## src/rtl/seq_detect_param_pkg.sv

```systemverilog
// rtl/seq_detect_param_pkg.sv - shared defaults and width helper for the serial pattern detector
package seq_detect_param_pkg;

   localparam int DEF_MAX_LEN = 8;
   localparam int DEF_CNT_W   = 8;

   // Width needed to hold a pattern length of 0..max_len inclusive.
   function automatic int len_width(input int max_len);
      return $clog2(max_len + 1);
   endfunction

endpackage

```

## src/rtl/seq_detect_param_sat_counter.sv

```systemverilog
// rtl/seq_detect_param_sat_counter.sv - saturating match counter with clear and sticky saturation flag
module seq_sat_counter #(
   parameter int CNT_W = 8
) (
   input  logic             i_clk,
   input  logic             i_rst_n,
   input  logic             i_clr,
   input  logic             i_inc,
   output logic [CNT_W-1:0] o_count,
   output logic             o_sat
);

   localparam logic [CNT_W-1:0] C_MAX  = '1;
   localparam logic [CNT_W-1:0] C_ONE  = CNT_W'(1);
   localparam logic [CNT_W-1:0] C_NEAR = C_MAX - C_ONE;

   logic [CNT_W-1:0] r_count;
   logic             r_sat;

   always_ff @(posedge i_clk or negedge i_rst_n) begin
      if (!i_rst_n) begin
         r_count <= '0;
         r_sat   <= 1'b0;
      end else if (i_clr) begin
         r_count <= '0;
         r_sat   <= 1'b0;
      end else if (i_inc && (r_count != C_MAX)) begin
         r_count <= r_count + C_ONE;
         if (r_count == C_NEAR) r_sat <= 1'b1;
      end
   end

   assign o_count = r_count;
   assign o_sat   = r_sat;

endmodule

```

## src/rtl/seq_detect_param.sv

```systemverilog
// rtl/seq_detect_param.sv - runtime-programmable serial bit-pattern detector with saturating match count
module seq_detect_param
   import seq_detect_param_pkg::*;
#(
   parameter  int MAX_LEN = DEF_MAX_LEN,
   parameter  int CNT_W   = DEF_CNT_W,
   localparam int LEN_W   = len_width(MAX_LEN)
) (
   input  logic               i_clk,
   input  logic               i_rst_n,
   input  logic               i_cfg_load,
   input  logic [MAX_LEN-1:0] i_cfg_pattern,
   input  logic [LEN_W-1:0]   i_cfg_len,
   input  logic               i_cfg_overlap,
   input  logic               i_inp_valid,
   input  logic               i_inp_bit,
   output logic               o_seq_seen,
   output logic [CNT_W-1:0]   o_match_count,
   output logic               o_count_sat,
   output logic               o_cfg_err
);

   localparam logic [LEN_W-1:0] C_FULL = LEN_W'(MAX_LEN);
   localparam logic [LEN_W-1:0] C_ONE  = LEN_W'(1);

   logic [MAX_LEN-1:0] r_hist;
   logic [MAX_LEN-1:0] r_pattern;
   logic [LEN_W-1:0]   r_fill;
   logic [LEN_W-1:0]   r_len;
   logic               r_overlap;
   logic               r_seq_seen;
   logic               r_cfg_err;

   logic               w_accept;
   logic [MAX_LEN-1:0] w_hist_next;
   logic [LEN_W-1:0]   w_fill_next;
   logic [MAX_LEN-1:0] w_mask;
   logic               w_match;

   assign w_accept    = i_inp_valid && !i_cfg_load && !r_cfg_err;
   assign w_hist_next = {r_hist[MAX_LEN-2:0], i_inp_bit};
   assign w_fill_next = (r_fill == C_FULL) ? r_fill : (r_fill + C_ONE);

   always_comb begin
      w_mask = '0;
      for (int i = 0; i < MAX_LEN; i++) begin
         if (i < int'(r_len)) w_mask[i] = 1'b1;
      end
   end

   // Comparing the whole masked history covers partial-match restarts without prefix tracking.
   assign w_match = w_accept && (w_fill_next >= r_len) &&
                    ((w_hist_next & w_mask) == (r_pattern & w_mask));

   always_ff @(posedge i_clk or negedge i_rst_n) begin
      if (!i_rst_n) begin
         r_hist     <= '0;
         r_pattern  <= '0;
         r_fill     <= '0;
         r_len      <= '0;
         r_overlap  <= 1'b0;
         r_seq_seen <= 1'b0;
         r_cfg_err  <= 1'b1;
      end else if (i_cfg_load) begin
         r_hist     <= '0;
         r_pattern  <= i_cfg_pattern;
         r_fill     <= '0;
         r_len      <= i_cfg_len;
         r_overlap  <= i_cfg_overlap;
         r_seq_seen <= 1'b0;
         r_cfg_err  <= (i_cfg_len == '0) || (i_cfg_len > C_FULL);
      end else if (w_accept) begin
         r_hist     <= w_hist_next;
         r_fill     <= (w_match && !r_overlap) ? '0 : w_fill_next;
         r_seq_seen <= w_match;
      end else begin
         r_seq_seen <= 1'b0;
      end
   end

   seq_sat_counter #(
      .CNT_W (CNT_W)
   ) u_counter (
      .i_clk   (i_clk),
      .i_rst_n (i_rst_n),
      .i_clr   (i_cfg_load),
      .i_inc   (w_match),
      .o_count (o_match_count),
      .o_sat   (o_count_sat)
   );

   assign o_seq_seen = r_seq_seen;
   assign o_cfg_err  = r_cfg_err;

endmodule

```

## config.mk

```make
export PLATFORM = ihp-sg13g2
export DESIGN_NAME = seq_detect_param
export DESIGN_NICKNAME = d
export VERILOG_FILES = /design/src/rtl/seq_detect_param_pkg.sv /design/src/rtl/seq_detect_param_sat_counter.sv /design/src/rtl/seq_detect_param.sv
export SDC_FILE = /design/constraint.sdc
export NUM_CORES = 1
export LEC_CHECK = 0
export ABC_AREA = 1
export BUFFER_PORTS_ARGS = -buffer_cell sg13g2_buf_2
export CAP_MARGIN = 20
export CORE_UTILIZATION = 30
export CTS_BUF_LIST = sg13g2_buf_8
export CTS_CLUSTER_DIAMETER = 40
export DETAILED_ROUTE_END_ITERATION = 8
export PLACE_DENSITY_LB_ADDON = 0.3
export SLEW_MARGIN = 40
export SYNTH_ARGS = -nofsm -noshare
export SYNTH_HDL_FRONTEND = slang
export SYNTH_SLANG_ARGS = --single-unit
```

## constraint.sdc

```tcl
create_clock -name i_clk -period 1.8 [get_ports i_clk]
set_clock_uncertainty 0.2 [all_clocks]
set_input_delay 0.18 -clock i_clk [delete_from_list [all_inputs] [get_ports i_clk]]
set_output_delay 0.18 -clock i_clk [all_outputs]
set_load 0.05 [all_outputs]
```

==> impl_metrics.tcl <==
set metrics [dict create \
    ioPinCount 29 \
    hold_viol 0 \
    drtPass1Iterations 4 \
    yosysTopAreaCell "dfrbpq_1" \
    drv_slew 0 \
    dp.cells 280 \
    multi_input_area_um2 1690 \
    p_seq_share_pct 59.0 \
    clk_path_buf_depth 2 \
    syn-num-nets 264 \
    ys_types 26 \
    antenna_found_initial 0 \
    p_clk_share_pct 31.6 \
    p_leak_uw 0.471 \
    nets 322 \
    dp_hpwl_um 5360 \
    path_class "in -> reg" \
    grt.total_usage_pct 4.88 \
    switching_share_pct 18.2 \
    setup_violations 0 \
    clk_latency_ns 0.17 \
    endpoint_kind "register" \
    clock_sinks 35 \
    cts_tree "built" \
    p_int_uw 1540 \
    drive_gt1_share_pct 17.9 \
    busiest_layer "Metal2" \
    fin_crit_sh_pct 89.4 \
    fmax_mhz 622 \
    period_needed_ns 1.61 \
    drv_fanout 0 \
    synth_top_area_share_pct 47.7 \
    p_sw_uw 344 \
    combPwrFrac_pct 9.3 \
    start_util_pct 31.2 \
    tns_ns 0 \
    outcome "finished, final reports clean" \
    peakVddDrop_mv 4.75 \
    grt_pass1_vias 1828 \
    die_w_um 144 \
    worst_slew_pin_slew_ns 0.238 \
    crit_path_cell_trace "dlygate4sd3_1 > buf_2 > xor2_1 > nand2_1 > nand2_2 > nor2_2 > nand2_2 > nor2_2 > nand3_1 > nand2_2 > nand2_1 > nand2_1" \
    die_h_um 144 \
    htree_levels 3 \
    seqCellArea_um2 1710 \
    synth-seq-cells 35 \
    tapCellCount 0 \
    crit_arrival_ns 1.46 \
    required_ns 1.65 \
    coreArea_um2 11500 \
    critPathSlowestCell "dlygate4sd3_1" \
    cp_max_fo 6 \
    num_vias 1755 \
    hold_slack_ns 0.0148 \
    metal3_usage_pct 7.54 \
    cts_buffers 9 \
    syn_inst 246 \
    avgRoutedWirePerCell_um 22.7 \
    nFillCells 745 \
    cts_resized 0 \
    start_kind "input pin" \
    relSlewSlack_pct 90.5 \
    final_common_cell "nand2_1" \
    grt_setup_unrepaired "false" \
    design.die.area_um2 20900 \
    powerDensity_nw_per_um2 437 \
    cts_root_buffer "buf_8" \
    use_metal4_pct 0 \
    yosysSeqAreaShare_pct 47.7 \
    design_area_um2 4330 \
    first_iter_violations 124 \
    avgSynthCellArea_um2 14.6 \
    via_per_inst 5.72 \
    num_rows 28 \
    route.detailed.drc 0 \
    slowest_delay_ns 0.36 \
    synth_area_leaders "dfrbpq_1 (48%), nand2_1 (14%), mux2_1 (4.5%)" \
    instances_no_fill 307 \
    clk_pin_slew_ns 0.03 \
    grt_pass1_wl_um 11500 \
    max_cap_viol_count 0 \
    drt_wl_total_um 6970 \
    diodes 0 \
    final_cell_mix "nand2_1 (69), dfrbpq_1 (35), inv_1 (28), buf_2 (28), nor2_1 (20)" \
    grt_max_degree 9 \
    yosys_warnings 1 \
    synthFlopType "dfrbpq_1" \
    syn2layout_area_growth_pct 20.4 \
    placed_area_um2 3870 \
    io_buffers 28 \
    grtUsagemetal2_pct 12.6 \
    hold_class "in -> reg" \
    syn_area_um2 3590 \
    grt_overflow 0 \
    ant_nets 0 \
    place.gp.congestion 0.465 \
    crit_buf_inv 2 \
    path_delay_family "simple AND/OR/NAND/NOR gates" \
]
layer usage:
metal,wire (um),vias to the layer above
Metal5,0,-
Metal4,85,2
Metal3,3090,24
Metal2,3790,791
Metal1,-,938
power groups by stage:
stage / registers [uW] / logic [uW] / clock network, uW
floorplan: 1120 / 104 / 0
global placement: 1120 / 160 / 0
detailed placement: 1120 / 160 / 0
CTS: 1120 / 179 / 607
global route: 1120 / 196 / 649
finish: 1110 / 177 / 598
cells in the mapped netlist (2+ instances only):
| cell type | n |
|---|---|
| nor3_2 | 2 |
| xor2_1 | 7 |
| o21ai_1 | 18 |
| nor3_1 | 4 |
| nand3_1 | 14 |
| buf_4 | 2 |
| dfrbpq_1 | 35 |
| nand2b_1 | 4 |
| nand2_1 | 69 |
| nor2_1 | 20 |
| nand2_2 | 8 |
| a21oi_1 | 7 |
| nor2_2 | 6 |
| inv_1 | 23 |
| xnor2_1 | 4 |
| nand4_1 | 5 |
| mux2_1 | 9 |
flip-flops by register name, indices dropped and copies added, names as in the netlist:
signal	flops
r_pattern	8
u_counter.o_count	8
r_hist	7
r_fill	4
r_len	4
o_cfg_err	1
o_seq_seen	1
r_overlap	1
u_counter.o_sat	1
cell families (layout without fill, tap and decap cells):
family	Yosys count	in the layout	share of synthesized area [%]
multiplexers	9	9	4.55
XOR/XNOR	11	11	4.44
flip-flops	35	35	47.7
AND/OR/NAND/NOR	136	136	31.4
AO/OA/AOI/OAI	26	26	6.67
buffers and inverters	29	90	5.25
timing repair:
action | 4_1_cts | 5_1_grt
hold endpoints to repair | 13 | 0
hold buffers | 13 | 0
setup buffers | 0 | 0
area by class of cell:
class | count | share of cell area (%)
sequential | 35 | 39.6
multi-input combinational | 182 | 39.1
timing repair buffer | 51 | 12.5
clock buffer | 9 | 4.91
inverter | 25 | 3.31
clock inverter | 5 | 0.629
final timing paths:
kind                                 start                    to  cells after the start  slack, ns
setup / recovery                 i_inp_bit  u_counter.o_count[0]                     12       0.19
max in group asynchronous          i_rst_n          r_pattern[5]                      3       0.88
setup reg to reg                  r_len[2]  u_counter.o_count[5]                     11       0.26
min in group asynchronous          i_rst_n       u_counter.o_sat                      1       0.03
hold reg to reg            u_counter.o_sat       u_counter.o_sat                      2       0.10
hold / removal                i_cfg_len[0]              r_len[0]                      2       0.01
per-stage QoR:
stage / util, % / worst slack, ns / power, uW
3_5_place_dp: 33.6 / 0.277 / 1280
2_1_floorplan: - / 0.395 / 1230
6_report: 37.5 / 0.191 / 1890
4_1_cts: 37.5 / 0.207 / 1900
5_1_grt: 37.5 / 0.103 / 1960
3_3_place_gp: 33.6 / 0.294 / 1280
Power figures use the tool's default switching activity.
